==> src/rtl/tmr_hamming_scrub_bank.sv <==
// Triple-redundant Hamming(7,4) storage cell: voted and corrected read, periodic scrub with
// write-back, saturating correction telemetry and an SEU fault-injection port.
module tmr_hamming_scrub_bank #(
    parameter int SCRUB_PERIOD = 256,
    parameter int CNT_W        = 8
) (
    input  logic             clk_i,
    input  logic             rst_i,
    input  logic             wr_en_i,
    input  logic [3:0]       wr_data_i,
    output logic             wr_ready_o,
    input  logic             inj_en_i,
    input  logic [1:0]       inj_copy_i,
    input  logic [6:0]       inj_mask_i,
    input  logic             clr_cnt_i,
    output logic [3:0]       rd_data_o,
    output logic             rd_valid_o,
    output logic [CNT_W-1:0] corr_cnt_o,
    output logic             err_flag_o,
    output logic             scrub_busy_o
);
    localparam int               TMR_W    = (SCRUB_PERIOD > 1) ? $clog2(SCRUB_PERIOD) : 1;
    localparam logic [TMR_W-1:0] TMR_LAST = TMR_W'(SCRUB_PERIOD - 1);
    localparam logic [CNT_W-1:0] CNT_MAX  = {CNT_W{1'b1}};

    function automatic logic [6:0] hamming_enc(input logic [3:0] d);
        return {d[3] ^ d[2] ^ d[0], d[3] ^ d[1] ^ d[0], d[3],
                d[2] ^ d[1] ^ d[0], d[2], d[1], d[0]};
    endfunction

    function automatic logic [2:0] hamming_syn(input logic [6:0] v);
        return {v[3] ^ v[2] ^ v[1] ^ v[0],
                v[5] ^ v[4] ^ v[1] ^ v[0],
                v[6] ^ v[4] ^ v[2] ^ v[0]};
    endfunction

    function automatic logic [6:0] hamming_fix(input logic [6:0] v);
        logic [6:0] flip;
        case (hamming_syn(v))
            3'b001:  flip = 7'b100_0000;
            3'b010:  flip = 7'b010_0000;
            3'b011:  flip = 7'b001_0000;
            3'b100:  flip = 7'b000_1000;
            3'b101:  flip = 7'b000_0100;
            3'b110:  flip = 7'b000_0010;
            3'b111:  flip = 7'b000_0001;
            default: flip = 7'b000_0000;
        endcase
        return v ^ flip;
    endfunction

    function automatic logic [6:0] vote3(input logic [6:0] a, input logic [6:0] b,
                                         input logic [6:0] c);
        return (a & b) | (a & c) | (b & c);
    endfunction

    typedef enum logic [1:0] {ST_IDLE = 2'd0, ST_CHK = 2'd1, ST_WB = 2'd2} state_t;

    state_t           state_q;
    logic [2:0][6:0]  copy_q, copy_d;
    logic [TMR_W-1:0] timer_q, timer_d;
    logic [CNT_W-1:0] cnt_q, cnt_d;
    logic             err_q, err_d;
    logic             valid_q, valid_d;
    logic [3:0]       rd_q, rd_d;
    logic             pending_q, wr_ready_q, busy_q;
    logic [6:0]       k_q;
    logic             syn_nz_q, mismatch_q;

    logic [6:0]       vote_s, fix_s;
    logic [2:0]       syn_s;
    logic             wr_fire_s, timer_hit_s, scrub_go_s;

    assign vote_s      = vote3(copy_q[0], copy_q[1], copy_q[2]);
    assign syn_s       = hamming_syn(vote_s);
    assign fix_s       = hamming_fix(vote_s);
    assign wr_fire_s   = wr_en_i && (state_q == ST_IDLE);
    assign timer_hit_s = (timer_q == TMR_LAST);
    // A write in the same idle cycle takes precedence; the request stays pending.
    assign scrub_go_s  = (state_q == ST_IDLE) && pending_q && !wr_en_i;

    // Next-state for the storage copies, telemetry, timer and read register.
    always_comb begin
        copy_d  = copy_q;
        cnt_d   = cnt_q;
        err_d   = err_q;
        valid_d = valid_q;
        timer_d = timer_hit_s ? {TMR_W{1'b0}} : timer_q + TMR_W'(1);
        rd_d    = {fix_s[4], fix_s[2], fix_s[1], fix_s[0]};

        if (state_q == ST_WB) begin
            copy_d = {3{k_q}};
        end else if (wr_fire_s) begin
            copy_d  = {3{hamming_enc(wr_data_i)}};
            valid_d = 1'b1;
        end else if (inj_en_i) begin
            case (inj_copy_i)
                2'd0:    copy_d[0] = copy_q[0] ^ inj_mask_i;
                2'd1:    copy_d[1] = copy_q[1] ^ inj_mask_i;
                2'd2:    copy_d[2] = copy_q[2] ^ inj_mask_i;
                default: copy_d    = copy_q;
            endcase
        end else begin
            copy_d = copy_q;
        end

        if (clr_cnt_i) begin
            cnt_d = {CNT_W{1'b0}};
            err_d = 1'b0;
        end else if (state_q == ST_WB) begin
            cnt_d = (mismatch_q && (cnt_q != CNT_MAX)) ? cnt_q + CNT_W'(1) : cnt_q;
            err_d = err_q | syn_nz_q;
        end else begin
            cnt_d = cnt_q;
            err_d = err_q;
        end
    end

    // Datapath registers.
    always_ff @(posedge clk_i or posedge rst_i) begin
        if (rst_i) begin
            copy_q  <= {3{7'h00}};
            timer_q <= {TMR_W{1'b0}};
            cnt_q   <= {CNT_W{1'b0}};
            err_q   <= 1'b0;
            valid_q <= 1'b0;
            rd_q    <= 4'h0;
        end else begin
            copy_q  <= copy_d;
            timer_q <= timer_d;
            cnt_q   <= cnt_d;
            err_q   <= err_d;
            valid_q <= valid_d;
            rd_q    <= rd_d;
        end
    end

    // Scrub sequencer with its request latch, check snapshot and registered status outputs.
    always_ff @(posedge clk_i or posedge rst_i) begin
        if (rst_i) begin
            state_q    <= ST_IDLE;
            pending_q  <= 1'b0;
            wr_ready_q <= 1'b1;
            busy_q     <= 1'b0;
            k_q        <= 7'h00;
            syn_nz_q   <= 1'b0;
            mismatch_q <= 1'b0;
        end else begin
            if (timer_hit_s) begin
                pending_q <= 1'b1;
            end else if (scrub_go_s) begin
                pending_q <= 1'b0;
            end else begin
                pending_q <= pending_q;
            end

            case (state_q)
                ST_IDLE: begin
                    if (scrub_go_s) begin
                        state_q    <= ST_CHK;
                        wr_ready_q <= 1'b0;
                        busy_q     <= 1'b1;
                    end else begin
                        state_q    <= ST_IDLE;
                        wr_ready_q <= 1'b1;
                        busy_q     <= 1'b0;
                    end
                end
                ST_CHK: begin
                    k_q        <= fix_s;
                    syn_nz_q   <= (syn_s != 3'b000);
                    mismatch_q <= (copy_q[0] != fix_s) || (copy_q[1] != fix_s) ||
                                  (copy_q[2] != fix_s);
                    state_q    <= ST_WB;
                    wr_ready_q <= 1'b0;
                    busy_q     <= 1'b1;
                end
                ST_WB: begin
                    state_q    <= ST_IDLE;
                    wr_ready_q <= 1'b1;
                    busy_q     <= 1'b0;
                end
                default: begin
                    state_q    <= ST_IDLE;
                    wr_ready_q <= 1'b1;
                    busy_q     <= 1'b0;
                end
            endcase
        end
    end

    assign wr_ready_o   = wr_ready_q;
    assign scrub_busy_o = busy_q;
    assign rd_data_o    = rd_q;
    assign rd_valid_o   = valid_q;
    assign corr_cnt_o   = cnt_q;
    assign err_flag_o   = err_q;

endmodule

==> config.mk <==
export PLATFORM = ihp-sg13g2
export DESIGN_NAME = tmr_hamming_scrub_bank
export DESIGN_NICKNAME = d
export VERILOG_FILES = /design/src/rtl/tmr_hamming_scrub_bank.sv
export SDC_FILE = /design/constraint.sdc
export NUM_CORES = 1
export LEC_CHECK = 0
export BUFFER_PORTS_ARGS = -buffer_cell sg13g2_buf_2
export CORE_MARGIN = 20
export CORE_UTILIZATION = 60
export DETAILED_ROUTE_END_ITERATION = 8
export PLACE_DENSITY = 0.82
export SYNTH_ARGS = -nofsm -noshare
export SYNTH_HDL_FRONTEND = slang
export SYNTH_SLANG_ARGS = --single-unit
==> constraint.sdc <==
create_clock -name clk_i -period 3.1 [get_ports clk_i]
set_input_delay 0.31 -clock clk_i [delete_from_list [all_inputs] [get_ports clk_i]]
set_output_delay 0.31 -clock clk_i [all_outputs]
set_load 0.1 [all_outputs]
==> ihp-sg13g2_excerpts/config.mk <==
# Some lines of ihp-sg13g2/config.mk
# A value set with ?= is a default, which the design's own settings replace.
export DONT_USE_CELLS += \
sg13g2_lgcp_1 \
sg13g2_sighold \
sg13g2_slgcp_1 \
sg13g2_dfrbp_2
export IO_PLACER_V ?= Metal2
export IO_PLACER_H ?= Metal3
export MIN_ROUTING_LAYER    ?= Metal2
export MAX_ROUTING_LAYER    ?= Metal5
==> ihp-sg13g2_excerpts/tech.lef <==
# Some lines of ihp-sg13g2/lef/sg13g2_tech.lef
LAYER Metal1
  TYPE ROUTING ;
  DIRECTION HORIZONTAL ;
  PITCH 0.42 ;
  WIDTH 0.16 ;
END Metal1
LAYER Metal2
  TYPE ROUTING ;
  DIRECTION VERTICAL ;
  PITCH 0.48 ;
  WIDTH 0.20 ;
END Metal2
LAYER Metal3
  TYPE ROUTING ;
  DIRECTION HORIZONTAL ;
  PITCH 0.42 ;
  WIDTH 0.20 ;
END Metal3
LAYER Metal4
  TYPE ROUTING ;
  DIRECTION VERTICAL ;
  PITCH 0.48 ;
  WIDTH 0.20 ;
END Metal4
LAYER Metal5
  TYPE ROUTING ;
  DIRECTION HORIZONTAL ;
  PITCH 0.42 ;
  WIDTH 0.20 ;
END Metal5
# Some lines of ihp-sg13g2/lef/sg13g2_stdcell.lef
SITE CoreSite
  CLASS CORE ;
  SIZE 0.48 BY 3.78 ;
END CoreSite
==> ihp-sg13g2_excerpts/setRC.tcl <==
# Some lines of ihp-sg13g2/setRC.tcl
# Resistance in kohm and capacitance in pF, per um of wire. Final timing uses extracted values instead.
set_layer_rc -layer Metal2 -resistance 2.53519E-03 -capacitance 1.69121E-04
set_layer_rc -layer Metal3 -resistance 1.54329E-03 -capacitance 1.82832E-04
set_layer_rc -layer Metal4 -resistance 6.31424E-04 -capacitance 1.66454E-04
set_layer_rc -layer Metal5 -resistance 6.84051E-04 -capacitance 8.57431E-05
set_wire_rc -signal -resistance 2.07259E-03 -capacitance 1.73072E-04
set_wire_rc -clock -resistance 2.48603E-03 -capacitance 1.44812E-04
==> ihp-sg13g2_excerpts/cells.lib <==
/* Parts of the Liberty data used for synthesis and timing (excerpt, values as in the source). It
   holds, for a selection of cell families, the type with the most instances after synthesis of the
   first run. It also covers part of the worst setup path after layout of the first run. Some of
   that path's arcs have their delay table, in full. The other tables are samples, cut to their
   first index points. Everything else is left out. */
/* ihp-sg13g2/lib/sg13g2_stdcell_typ_1p20V_25C.lib */
library (sg13g2_stdcell_typ_1p20V_25C) {
  delay_model : table_lookup;
  capacitive_load_unit (1,pf);
  leakage_power_unit : "1pW";
  time_unit : "1ns";
  voltage_unit : "1V";
  nom_temperature : 25;
  nom_voltage : 1.2;
  operating_conditions (sg13g2_stdcell_typ_1p20V_25C) {
    process : 1;
    temperature : 25;
    voltage : 1.2;
  }
  power_lut_template (POWER_7x7ds1) {
    variable_1 : input_transition_time;
    variable_2 : total_output_net_capacitance;
  }
  lu_table_template (TIMING_DELAY_7x7ds1) {
    variable_1 : input_net_transition;
    variable_2 : total_output_net_capacitance;
  }
  power_lut_template (passive_POWER_7x1ds1) {
    variable_1 : input_transition_time;
  }
  cell (sg13g2_a21oi_1) {
    area : 9.072;
    cell_leakage_power : 114.477;
    pin (Y) {
      direction : "output";
      function : "!((A1*A2)+B1)";
      internal_power () {
        related_pin : "B1";
        rise_power (POWER_7x7ds1) {
          index_1 ("0.0186, 0.0966, 0.174");
          index_2 ("0.001, 0.0234");
          values ( \
            "0.00220478, 0.00264468", \
            "0.00214634, 0.00240001", \
            "0.00229774, 0.00232475" \
          );
        }
      }
    }
    pin (A1) {
      direction : "input";
      capacitance : 0.00301392;
      rise_capacitance : 0.00298592;
      fall_capacitance : 0.00304192;
    }
    pin (A2) {
      direction : "input";
      capacitance : 0.00304949;
      rise_capacitance : 0.00309582;
      fall_capacitance : 0.00300316;
    }
    pin (B1) {
      direction : "input";
      capacitance : 0.00287829;
      rise_capacitance : 0.0029488;
      fall_capacitance : 0.00280779;
    }
  }
  cell (sg13g2_and4_1) {
    area : 14.5152;
    pin (X) {
      direction : "output";
      function : "(A*B*C*D)";
      timing () {
        related_pin : "C";
        timing_sense : positive_unate;
        timing_type : combinational;
        cell_rise (TIMING_DELAY_7x7ds1) {
          index_1 ("0.0186, 0.0966, 0.174, 0.3294, 0.6408, 1.263, 2.5074");
          index_2 ("0.001, 0.0234, 0.039, 0.0648, 0.108, 0.18, 0.3");
          values ( \
            "0.135677, 0.218892, 0.264012, 0.336482, 0.456441, 0.65585, 0.988265", \
            "0.163985, 0.247489, 0.292928, 0.36531, 0.48539, 0.684994, 1.01794", \
            "0.185561, 0.270213, 0.315775, 0.388469, 0.508559, 0.708161, 1.04128", \
            "0.219531, 0.307341, 0.353256, 0.42628, 0.546785, 0.74646, 1.07889", \
            "0.270197, 0.363509, 0.410133, 0.483019, 0.603446, 0.803371, 1.13614", \
            "0.337828, 0.445484, 0.495133, 0.56716, 0.688023, 0.887675, 1.21953", \
            "0.431613, 0.562597, 0.6174, 0.694354, 0.817206, 1.01706, 1.35046" \
          );
        }
      }
    }
    pin (A) {
      direction : "input";
      capacitance : 0.00236977;
      rise_capacitance : 0.0023564;
      fall_capacitance : 0.00238314;
    }
    pin (B) {
      direction : "input";
      capacitance : 0.00249579;
      rise_capacitance : 0.00253026;
      fall_capacitance : 0.00246131;
    }
    pin (C) {
      direction : "input";
      capacitance : 0.00249119;
      rise_capacitance : 0.00253497;
      fall_capacitance : 0.00244741;
    }
    pin (D) {
      direction : "input";
      capacitance : 0.00249915;
      rise_capacitance : 0.00255237;
      fall_capacitance : 0.00244592;
    }
  }
  cell (sg13g2_buf_1) {
    area : 7.2576;
    pin (X) {
      direction : "output";
      function : "A";
      timing () {
        related_pin : "A";
        timing_sense : positive_unate;
        timing_type : combinational;
        cell_rise (TIMING_DELAY_7x7ds1) {
          index_1 ("0.0186, 0.0966, 0.174, 0.3294, 0.6408, 1.263, 2.5074");
          index_2 ("0.001, 0.0234, 0.039, 0.0648, 0.108, 0.18, 0.3");
          values ( \
            "0.0497009, 0.115315, 0.158891, 0.230819, 0.350969, 0.551218, 0.884669", \
            "0.0829743, 0.149228, 0.192875, 0.26469, 0.385024, 0.585176, 0.91895", \
            "0.103788, 0.170779, 0.214343, 0.286279, 0.406452, 0.606907, 0.940268", \
            "0.132908, 0.202704, 0.246186, 0.317797, 0.437829, 0.63809, 0.971759", \
            "0.172056, 0.249008, 0.292117, 0.363637, 0.483223, 0.683356, 1.01661", \
            "0.224761, 0.315172, 0.358203, 0.429152, 0.5489, 0.747993, 1.08054", \
            "0.295565, 0.406667, 0.45348, 0.525325, 0.64542, 0.845755, 1.1786" \
          );
        }
      }
    }
    pin (A) {
      direction : "input";
      capacitance : 0.00226339;
      rise_capacitance : 0.00229273;
      fall_capacitance : 0.00223405;
    }
  }
  cell (sg13g2_dfrbpq_1) {
    area : 48.9888;
    cell_leakage_power : 510.516;
    pin (Q) {
      direction : "output";
      function : "IQ";
      timing () {
        related_pin : "CLK";
        timing_sense : non_unate;
        timing_type : rising_edge;
        cell_fall (TIMING_DELAY_7x7ds1) {
          index_1 ("0.0186, 0.0966, 0.174, 0.3294, 0.6408, 1.263, 2.5074");
          index_2 ("0.001, 0.0234, 0.039, 0.0648, 0.108, 0.18, 0.3");
          values ( \
            "0.154285, 0.209118, 0.243731, 0.300859, 0.396453, 0.555453, 0.820278", \
            "0.191894, 0.246853, 0.281603, 0.338701, 0.434144, 0.593605, 0.857955", \
            "0.217177, 0.272107, 0.306819, 0.363899, 0.459339, 0.618299, 0.883161", \
            "0.253708, 0.308658, 0.343414, 0.400468, 0.495945, 0.654813, 0.919667", \
            "0.304544, 0.359502, 0.394272, 0.451322, 0.546755, 0.705678, 0.97054", \
            "0.373717, 0.428682, 0.463415, 0.520528, 0.615938, 0.774976, 1.03977", \
            "0.460282, 0.51517, 0.549932, 0.607023, 0.702482, 0.861511, 1.12629" \
          );
        }
      }
    }
    pin (CLK) {
      direction : "input";
      capacitance : 0.00276968;
      rise_capacitance : 0.00296935;
      fall_capacitance : 0.00253673;
      internal_power () {
        rise_power (passive_POWER_7x1ds1) {
          index_1 ("0.0186, 0.0966");
          values ( \
            "0.0110468, 0.0106605" \
          );
        }
      }
    }
    pin (D) {
      direction : "input";
      capacitance : 0.00141962;
      rise_capacitance : 0.00140953;
      fall_capacitance : 0.00142972;
    }
    pin (RESET_B) {
      direction : "input";
      capacitance : 0.00508666;
      rise_capacitance : 0.00509659;
      fall_capacitance : 0.00507838;
    }
    ff (IQ,IQN) {
      clear : "RESET_B'";
      clocked_on : "CLK";
      next_state : "D";
    }
  }
  cell (sg13g2_nand2_1) {
    area : 7.2576;
    cell_leakage_power : 81.2456;
    pin (Y) {
      direction : "output";
      function : "!(A*B)";
    }
    pin (A) {
      direction : "input";
      capacitance : 0.00288593;
      rise_capacitance : 0.00292764;
      fall_capacitance : 0.00284422;
    }
    pin (B) {
      direction : "input";
      capacitance : 0.00297812;
      rise_capacitance : 0.00309603;
      fall_capacitance : 0.0028602;
    }
  }
}
; Cells and area after synthesis of the first run, for the excerpt's cell types
[synth_cells_by_type]
columns = lib_cell, count, area_um2
row1 = dfrbpq_1, 57, 2792.4
row2 = nand2_1, 50, 362.9
row3 = a21oi_1, 43, 390.1
row4 = buf_1, 21, 152.4
row5 = and4_1, 3, 43.5
row6 = types not in the excerpt (29), 276, 2935.1
row7 = total, 450, 6676.3

; Cell delays on the worst setup path of the routed design of the first run
; Loads are pin plus wire capacitance. Wire resistance can move a delay away from a plain table lookup.
[layout_path_start]
path_kind = reg-to-reg
launch_clk_at_ns = 0.3231
[layout_arcs]
columns = lib_cell, arc, edges, wire_delay_in_ns, in_slew_ns, fanout, load_pF, cell_delay_ns
row1 = dfrbpq_1, CLK to Q, rise to fall, 0.0000, 0.0304, 7, 0.0296, 0.2284
row2 = o21ai_1, A2 to Y, fall to rise, 0.0002, 0.0961, 4, 0.0207, 0.2316
row3 = and4_1, C to X, rise to rise, 0.0004, 0.2332, 4, 0.0170, 0.2596
row4 = or2_1, A to X, rise to rise, 0.0002, 0.0938, 2, 0.0074, 0.1112
row5 = buf_1, A to X, rise to rise, 0.0000, 0.0441, 8, 0.0472, 0.1922
row6 = nor4_1, A to Y, rise to fall, 0.0012, 0.1971, 1, 0.0048, 0.1050
row7 = nor4_1, C to Y, fall to rise, 0.0000, 0.0685, 1, 0.0054, 0.1660
row8 = a221oi_1, A1 to Y, rise to fall, 0.0001, 0.1518, 1, 0.0049, 0.1250
row9 = or3_1, B to X, fall to fall, 0.0000, 0.0974, 1, 0.0046, 0.1686
[layout_capture]
arrival_ns = 1.9129
t_required_ns = 3.3094
slack_ns = 1.3965

==> impl_metrics.yaml, run 1 <==
floorplan:
  fp.dieH_um: 145.5
  rows: 27
  core_um2: 10730
  start_util_pct: 62.24
  die_w_um: 145.5
  dieArea_um2: 21170
  pin_count: 34
  num_tap_cells: 0
pwr:
  power_frac_seq_pct: 48.3
  power_leakage_nw: 258.3
  vdd_ir_drop_max_v: 0.003151
  p_clk_share_pct: 26.9
  p_int_mw: 1.650
  swShare_pct: 28.31
  power.density_nw_per_um2: 317.5
  switchingPower_mw: 0.6517
  pwr-share-comb_pct: 24.8
grt:
  grt_pass1_wl_um: 21250
  overflow: 0
  grt_pass1_vias: 3336
  grt_usage_pct: 8.746
  grt_max_degree: 17
  grt_antenna_before_repair: 0
timing:
  rsz0062_at_grt: "false"
  max_slew_margin_pct: 84.04
  worst_pin_slew_ns: 0.4002
  fin_setup_tns_ns: 0
  finalHoldViolations: 0
  drv_fanout: 1
  holdWs_ns: 0.1131
  finalSetupViolations: 0
  slew_violations: 0
  max_freq_mhz: 587.0
  min_period_ns: 1.704
  fin_skew_ns: 0.003079
  finalCritPeriodShare_pct: 54.95
clocking:
  path_clk_slew_ns: 0.03
  cts_sinks: 57
  h-tree-depth: 4
  cts_buffer_depth: 2
  cts.repair.resized: 0
  cts_setup_buffers: 0
  clock_latency_ns: 0.33
  holdBufCountCts: 0
  cts-buffers-inserted: 17
  root_buffer: "buf_4"
  cts_tree: "built"
worst_setup_path:
  path_cells: "o21ai_1 -> and4_1 -> or2_1 -> buf_1 -> nor4_1 -> nor4_1 -> a221oi_1 -> or3_1"
  arrival_ns: 1.91
  cp-end-kind: "register"
  critical_path_class: "register to register"
  crit_buf_inv: 1
  critical_path.top_delay_family: "simple AND/OR/NAND/NOR gates"
  worst_path_most_repeated_cell: "nor4_1"
  cp.required_ns: 3.31
  max_stage_delay_ns: 0.26
  cp_slowest_cell: "and4_1"
  crit_path_start: "copy_q[8]"
  r2r_start: "copy_q[8]"
  crit_fanout: 8
  start_kind: "register"
route:
  via_per_inst: 7.004
  drt_pass1_iterations: 5
  drc: 0
  ant_nets: 0
  dr_wl_metal3_um: 5541
  wl_um: 13320
  drt_iter0_drc: 225
  wl_per_cell_um: 26.79
  wl_metal4_um: 827
  metal2_length_um: 6946
  vias: 3481
logic_synthesis:
  synth.most_common_cell: "dfrbpq_1"
  ys_ff_latch: 57
  synth.avg_cell_area_um2: 14.84
  yosysSeqAreaShare_pct: 41.82
  synth_top_area_share_pct: 41.82
  synthCells: 450
  synth_area_leader_cell: "dfrbpq_1"
  ys.flop_type: "dfrbpq_1"
  synth_cell_type_count: 34
  syn_area_um2: 6677
  synth_nets: 468
  yosys-top-cells-count: "dfrbpq_1, nand2_1, a21oi_1, nor2_1, o21ai_1"
  synth_warnings: 1
  yosys-top-cells-area: "dfrbpq_1, a21oi_1, nand2_1"
status:
  outcome: "complete, but fails checks"
  violations: "max-fanout violations"
run:
  max_cap_violations: 0
place:
  place.gp.congestion: 0.4666
  dp_hpwl_um: 10300
  io_buffers: 33
layout:
  nNetsFinal: 510
  area.growth.synth_to_final_pct: 8.587
  antennaDiodeCount: 0
  drive_gt1_share_pct: 11.47
  nFillCells: 526
hold_path:
  hp-class: "input port to register"
  hold_start: "clr_cnt_i"
==> path summary, 6_finish.rpt <==
kind / to / slack [ns] / cells past startpoint
worst max-delay path: mismatch_q / 1.40 / 8
worst min-delay path: corr_cnt_o[4] / 0.11 / 2
worst max register to register: mismatch_q / 1.40 / 8
worst min register to register: timer_q[3] / 0.28 / 1
max in group asynchronous: timer_q[1] / 2.01 / 5
min in group asynchronous: wr_ready_o / 0.37 / 2
==> cells in the final DEF, fill, tap and decap left out, types with 2 or more instances in the layout <==
cell type,instances
a21o_1,7
a21oi_1,43
a221oi_1,14
a22oi_1,17
and2_1,5
and3_1,2
and4_1,3
buf_1,24
buf_2,33
buf_8,16
dfrbpq_1,57
inv_1,26
mux2_1,4
mux4_1,2
nand2_1,50
nand2b_1,12
nand3_1,29
nand3b_1,2
nand4_1,10
nor2_1,37
nor2_2,2
nor2b_1,4
nor3_1,5
nor4_1,11
nor4_2,2
o21ai_1,33
or2_1,8
or3_1,2
xnor2_1,25
xor2_1,8
==> cell families (layout without fill, tap and decap cells) <==
logic type             after synthesis  in the layout  synth area share, %
AND/OR/NAND/NOR                    186            186                24.59
AO/OA/AOI/OAI                      115            115                17.68
flip-flops                          57             57                41.82
buffers and inverters               53            100                6.495
XOR/XNOR                            33             33                7.175
multiplexers                         6              6                2.228
==> power groups by stage <==
stage	clock network, mW	logic (mW)	registers [mW]
2_1_floorplan	0	0.394	1.18
3_3_place_gp	0	0.546	1.12
3_5_place_dp	0	0.558	1.12
4_1_cts	0.622	0.563	1.11
5_1_grt	0.658	0.615	1.12
6_report	0.619	0.572	1.11
==> per-layer routing <==
layer   track usage [%]  part of all wire [%]
Metal4           0.3694                   6.2
Metal3            12.94                    42
Metal5                0                     0
Metal2            22.99                    52
==> metrics by stage <==
step / cell area, um^2 / util, % / total power, mW / instances / setup WS (ns)
final: 7250 / 67.58 / 2.302 / 497 / 1.396
after global routing: 7250 / 67.58 / 2.390 / 497 / 1.297
after CTS: 7250 / 67.58 / 2.296 / 497 / 1.426
after detailed placement: 6820 / 63.57 / 1.678 / 473 / 1.441
after global placement: 6820 / 63.57 / 1.663 / 473 / 1.502
after floorplan: 6677 / - / 1.575 / 450 / 1.583
==> final cells by class <==
type / instances / area, um^2 / share of cell area [%]
clock buffers: 17 / 391.9 / 5.405
inverters: 19 / 103.4 / 1.426
clock inverters: 7 / 38.10 / 0.5255
flip-flops and latches: 57 / 2792 / 38.51
repair buffers: 57 / 473.6 / 6.532
multi-input cells: 340 / 3451 / 47.60
==> flip-flops by register name, indices dropped and copies added (netlist names) <==
register,flops
state_q,2
pending_q,1
scrub_busy_o,1
rd_data_o,4
corr_cnt_o,8
k_q,7
syn_nz_q,1
copy_q,21
wr_ready_o,1
rd_valid_o,1
err_flag_o,1
mismatch_q,1
timer_q,8
Note: power is estimated with default switching activity, not from simulation.
==> run 2: changes to the inputs <==
CORE_UTILIZATION = 54   (was 60)
PLACE_DENSITY = 0.78   (was 0.82)
clock period = 1.5 ns   (was 3.1 ns; I/O delays follow)
==> run 2 against run 1 <==
Via count is 7.7% higher. Sequential share of layout area down 2.7 points. Combinational power grew to 2.6 times the previous value. Maximum frequency rose by 12%. The flow finishes with violations (max-fanout violations, negative setup slack). Cell area is 7.8% higher.
==> impl_metrics.yaml, run 2 (same netlist as run 1, synthesis figures left out) <==
status:
  outcome: "complete, but fails checks"
  violations: "max-fanout violations, negative setup slack"
floorplan:
  fp.dieH_um: 151.2
  core_um2: 11740
  pin_count: 34
  start_util_pct: 56.90
  rows: 28
  die_w_um: 151.2
  dieArea_um2: 22860
  num_tap_cells: 0
place:
  io_buffers: 33
  place_area_um2: 7045
  place.gp.congestion: 0.4759
  dp_hpwl_um: 10940
grt:
  grt_pass1_wl_um: 22430
  use_metal3_pct: 13.20
  grt_usage_pct: 8.860
  use_metal2_pct: 22.98
  grt_max_degree: 17
  grt_busiest_layer: "Metal2"
  grt_util_metal4_pct: 0.4509
  grt_antenna_before_repair: 0
  grt_pass1_vias: 3463
  overflow: 0
layout:
  mostFrequentLayoutCells: "buf_1, dfrbpq_1, nand2_1, a21oi_1, buf_2"
  antennaDiodeCount: 0
  top_register: "copy_q"
  nNetsFinal: 561
  final_common_cell: "buf_1"
  nFillCells: 582
  area.growth.synth_to_final_pct: 17.01
  drive_gt1_share_pct: 15.88
  largest_reg_flops: 21
  stdcell_area_um2: 7813
  multiInputGateArea_um2: 3582
  seqCellArea_um2: 2796
clocking:
  cts_sinks: 57
  cts-buffers-inserted: 17
  cts_buffer_depth: 2
  cts_tree: "built"
  clock_latency_ns: 0.33
  path_clk_slew_ns: 0.03
  h-tree-depth: 4
  root_buffer: "buf_4"
pwr:
  swShare_pct: 29.64
  p_clk_share_pct: 26.0
  pwr-share-comb_pct: 28.9
  power_frac_seq_pct: 45.2
  p_int_mw: 3.553
  switchingPower_mw: 1.497
  vdd_ir_drop_max_v: 0.01029
  power.density_nw_per_um2: 646.3
  power_leakage_nw: 293.9
worst_setup_path:
  start_kind: "register"
  crit_path_start: "copy_q[8]"
  r2r_cells: 9
  rrSetupSlack_ns: -0.03
  cp.required_ns: 1.71
  cp-end-kind: "register"
  arrival_ns: 1.74
  critPathCapture: "mismatch_q"
  critical_path_class: "register to register"
  crit_fanout: 5
  r2r_start: "copy_q[8]"
  r2r_end: "mismatch_q"
route:
  vias: 3748
  via_per_inst: 6.839
  wl_um: 14950
  drt_pass1_iterations: 4
  wl_per_cell_um: 27.28
  ant_nets: 0
  drt_iter0_drc: 324
  drc: 0
timing:
  drv_fanout: 1
  finalCritPeriodShare_pct: 101.8
  max_slew_margin_pct: 88.25
  finalHoldViolations: 0
  fin_skew_ns: 0.009077
  holdWs_ns: 0.1011
  finalSetupViolations: 2
  min_period_ns: 1.527
  timing.final.ws_setup_ns: -0.02709
  rsz0062_at_grt: "true"
  max_freq_mhz: 654.8
  slew_violations: 0
  worst_pin_slew_ns: 0.2946
run:
  max_cap_violations: 0
hold_path:
  hp-class: "input port to register"
run 2: cell types whose count changed in the layout (fill, tap and decap cells not counted), sizes merged:
cell | previous run | this run
buf | 74 | 124
dlygate4sd3 | 0 | 1
run 2: repair_timing:
action,CTS,global route
pin swaps,1,37
hold endpoints to repair,1,0
gates resized for setup,2,21
setup buffers,2,18
hold buffers,1,0
endpoints found under the setup margin,2,12
run 2: power groups by stage:
stage / clock, mW / sequential (mW) / combinational (mW)
after floorplan: 0 / 2.44 / 0.814
after global placement: 0 / 2.29 / 1.21
after detailed placement: 0 / 2.30 / 1.25
after CTS: 1.32 / 2.28 / 1.27
after global routing: 1.39 / 2.29 / 1.56
final: 1.31 / 2.28 / 1.46
run 2: critical path, cell delays in order, from the launching register on:
cell and delay [ns]:
dfrbpq_2 0.20, buf_1 0.08, a21o_2 0.12, a22oi_1 0.15, buf_1 0.12, nor4_2 0.16, mux2_1 0.20, and4_1 0.17
nor4_1 0.04, or3_1 0.15
run 2: metal layers:
| layer | wire length, um | share of wire, % |
|---|---|---|
| Metal2 | 7549 | 50 |
| Metal3 | 6171 | 41 |
| Metal4 | 1203 | 8.0 |
| Metal5 | 26 | 0.17 |
run 2: through the flow:
step / instances / TNS (ns) / util [%] / power (mW) / setup WS (ns)
global placement: 503 / 0 / 60.03 / 3.503 / 0.04222
floorplan: 450 / 0 / - / 3.255 / 0.03289
CTS: 530 / 0 / 64.01 / 4.869 / 0.009489
global route: 548 / -0.6886 / 66.57 / 5.239 / -0.1207
finish: 548 / -0.03102 / 66.57 / 5.050 / -0.02709
detailed placement: 503 / -0.02109 / 60.03 / 3.545 / -0.02109
run 2: how the worst min path moves through the flow:
stage                    end  cells past startpoint     startpoint  slack [ns]
2_1_floorplan     timer_q[0]                      1     timer_q[0]        0.26
3_3_place_gp      timer_q[3]                      1     timer_q[3]        0.27
3_5_place_dp   corr_cnt_o[5]                      2      clr_cnt_i        0.28
4_1_cts           state_q[0]                      4        wr_en_i        0.08
5_1_grt           copy_q[13]                      4  inj_mask_i[6]         0.1
6_report          state_q[0]                      4        wr_en_i        0.10
run 2: layout make-up:
cell class,instances,area share [%]
timing repair buffer,108,11.54
multi-input combinational,340,45.84
inverter,19,1.324
clock inverter,7,0.4877
clock buffer,17,5.016
sequential,57,35.79
==> run 3: changes to the inputs <==
ABC_AREA = 1   (was unset)
==> run 3 against run 2 <==
The run still ends with max-fanout violations, negative setup slack unresolved. Sequential power is 28% higher. Flip-flop and latch count stayed put. Largest cell class unchanged. Global-route usage is 0.29 points lower. Highest routed layer is now Metal4. Setup slack worse by 0.025 ns. Sequential share of layout area is 1.0 points lower. Maximum frequency is 1.6% lower. Non-clock buffer count is 36 higher.
==> impl_metrics.yaml, run 3 <==
timing:
  max_slew_margin_pct: 90.54
  finalSetupViolations: 2
  fin_setup_tns_ns: -0.09255
  min_period_ns: 1.552
  worst_pin_slew_ns: 0.2373
  timing.final.ws_setup_ns: -0.05186
  finalCritPeriodShare_pct: 103.5
  max_freq_mhz: 644.4
  fin_skew_ns: 0.004214
  finalHoldViolations: 0
  drv_fanout: 1
  holdWs_ns: 0.1184
  rsz0062_at_grt: "true"
  slew_violations: 0
worst_setup_path:
  critical_path_class: "register to register"
  r2r_end: "mismatch_q"
  crit_fanout: 4
  r2r_start: "copy_q[8]"
  start_kind: "register"
  rrSetupSlack_ns: -0.05
  arrival_ns: 1.76
  r2r_cells: 18
  cp-end-kind: "register"
  cp.required_ns: 1.71
clocking:
  cts-buffers-inserted: 17
  path_clk_slew_ns: 0.03
  cts_buffer_depth: 2
  clock_latency_ns: 0.33
  h-tree-depth: 4
  cts_sinks: 57
  root_buffer: "buf_4"
  cts_tree: "built"
hold_path:
  hp-class: "input port to register"
  min_path_cells: 4
  hold_start: "inj_mask_i[5]"
  min_to: "copy_q[5]"
grt:
  grt_usage_pct: 8.573
  grt_pass1_wl_um: 21590
  grt_max_degree: 17
  grt_antenna_before_repair: 0
  overflow: 0
  grt_pass1_vias: 3563
layout:
  multiInputGateArea_um2: 3315
  final_cells: 630
  fin_util_pct: 70.62
  nNetsFinal: 635
  final_common_cell: "buf_1"
  area.growth.synth_to_final_pct: 26.96
  nFillCells: 546
  stdcell_area_um2: 8109
  largest_reg_flops: 21
  top_register: "copy_q"
  drive_gt1_share_pct: 23.49
  seqCellArea_um2: 2818
  mostFrequentLayoutCells: "buf_1, nand2_1, inv_1, dfrbpq_1"
  antennaDiodeCount: 0
route:
  drt_pass1_iterations: 4
  dr_wl_metal3_um: 5600
  metal2_length_um: 7228
  drc: 0
  drt_iter0_drc: 222
  wl_per_cell_um: 21.59
  ant_nets: 0
  via_per_inst: 5.779
  wl_um: 13600
  vias: 3641
  wl_metal4_um: 769
status:
  violations: "max-fanout violations, negative setup slack"
  outcome: "complete, but fails checks"
logic_synthesis:
  synth_cell_type_count: 25
  synth_nets: 480
  ys.flop_type: "dfrbpq_1"
  synth_area_leader_cell: "dfrbpq_1"
  synth_top_area_share_pct: 43.73
  syn_area_um2: 6387
  synth.avg_cell_area_um2: 13.82
  yosysSeqAreaShare_pct: 43.73
  synth.most_common_cell: "nand2_1"
  yosys-top-cells-area: "dfrbpq_1, nand2_1, nor2_1"
  yosys-top-cells-count: "nand2_1, dfrbpq_1, inv_1, nor2_1, o21ai_1"
  ys_ff_latch: 57
  synthCells: 462
  synth_warnings: 1
place:
  place.gp.congestion: 0.4859
  place_inst: 562
  dp_hpwl_um: 10120
  place_area_um2: 7187
  io_buffers: 33
floorplan:
  dieArea_um2: 22130
  num_tap_cells: 0
  start_util_pct: 55.63
  rows: 28
  core_um2: 11480
  die_w_um: 148.8
  pin_count: 34
  fp.dieH_um: 148.8
pwr:
  power_leakage_nw: 264.6
  vdd_ir_drop_max_v: 0.02346
  power.density_nw_per_um2: 1232
run:
  max_cap_violations: 0
## run 3: cell count changes after synthesis, sizes merged, moves of 9 or more
cell	change
inv	+40
nor3	+9
xnor2	-9
nand4	-10
xor2	+13
nand2	+63
a21oi	-21
a221oi	-13
nor4	-11
nor2	+17
buf	-26
## run 3: area by class of cell
cell class / instances / area share [%]
Multi-Input combinational cell: 338 / 40.88
Sequential cell: 57 / 34.75
Timing Repair Buffer: 144 / 14.05
Clock buffer: 25 / 5.549
Inverter: 59 / 4.296
Clock inverter: 7 / 0.4699
## run 3: worst max-delay path by stage
stage	from	end	slack, ns	depth (start not counted)
detailed placement	copy_q[18]	mismatch_q	-0.11	14
CTS	copy_q[7]	mismatch_q	-0.01	13
finish	copy_q[8]	mismatch_q	-0.05	18
global route	copy_q[7]	syn_nz_q	-0.15	16
global placement	copy_q[19]	mismatch_q	-0.06	15
floorplan	corr_cnt_o[2]	corr_cnt_o[6]	0.005	12
## run 3: per-layer routing
metal | track usage, % | share of wire [%] | vias to the layer above
Metal4 | 0.7000 | 5.7 | 0
Metal5 | 0 | 0 | -
Metal1 | - | - | 1854
Metal3 | 12.73 | 41 | 129
Metal2 | 22.10 | 53 | 1658
## run 3: repair_timing
item | 4_1_cts | 5_1_grt
resized for setup | 25 | 24
setup buffers | 28 | 12
endpoints found under the setup margin | 2 | 18
hold buffers | 2 | 0
endpoints found under the hold margin | 7 | 0
pin swaps | 23 | 27
## run 3: worst max-delay path, stage by stage (launching register included)
cell	delay [ns]
dfrbpq_2	0.21
nand2_2	0.08
buf_1	0.08
a21oi_1	0.13
nand2_1	0.08
nand2_1	0.07
nand2_1	0.07
nand2_2	0.06
nor2_2	0.06
buf_1	0.08
nand2_2	0.04
buf_1	0.07
nand2_1	0.05
nand3_1	0.04
nand2_1	0.08
nor2_2	0.07
nand2_2	0.06
nor2_2	0.05
a21oi_2	0.05
## run 3: where the power goes
group          switching [mW]  internal, mW  total, mW
clock                   0.489         0.875       1.36
combinational            3.40          2.30       5.70
sequential              0.207          2.72       2.92
total                    4.10          5.89       9.99
## run 3: per-stage QoR
step	total power [mW]	setup WS [ns]
2_1_floorplan	6.012	0.005298
3_3_place_gp	7.358	-0.05722
3_5_place_dp	7.491	-0.1132
4_1_cts	9.577	-0.01307
5_1_grt	10.58	-0.1476
6_report	9.991	-0.05186
## run 3: cells by family after synthesis
| kind of cell | share of synthesized area (%) |
|---|---|
| compound gates | 12.80 |
| simple gates | 28.41 |
| xor+xnor | 8.410 |
| buf+inv | 6.336 |
| flops | 43.73 |
| mux | 0.3125 |
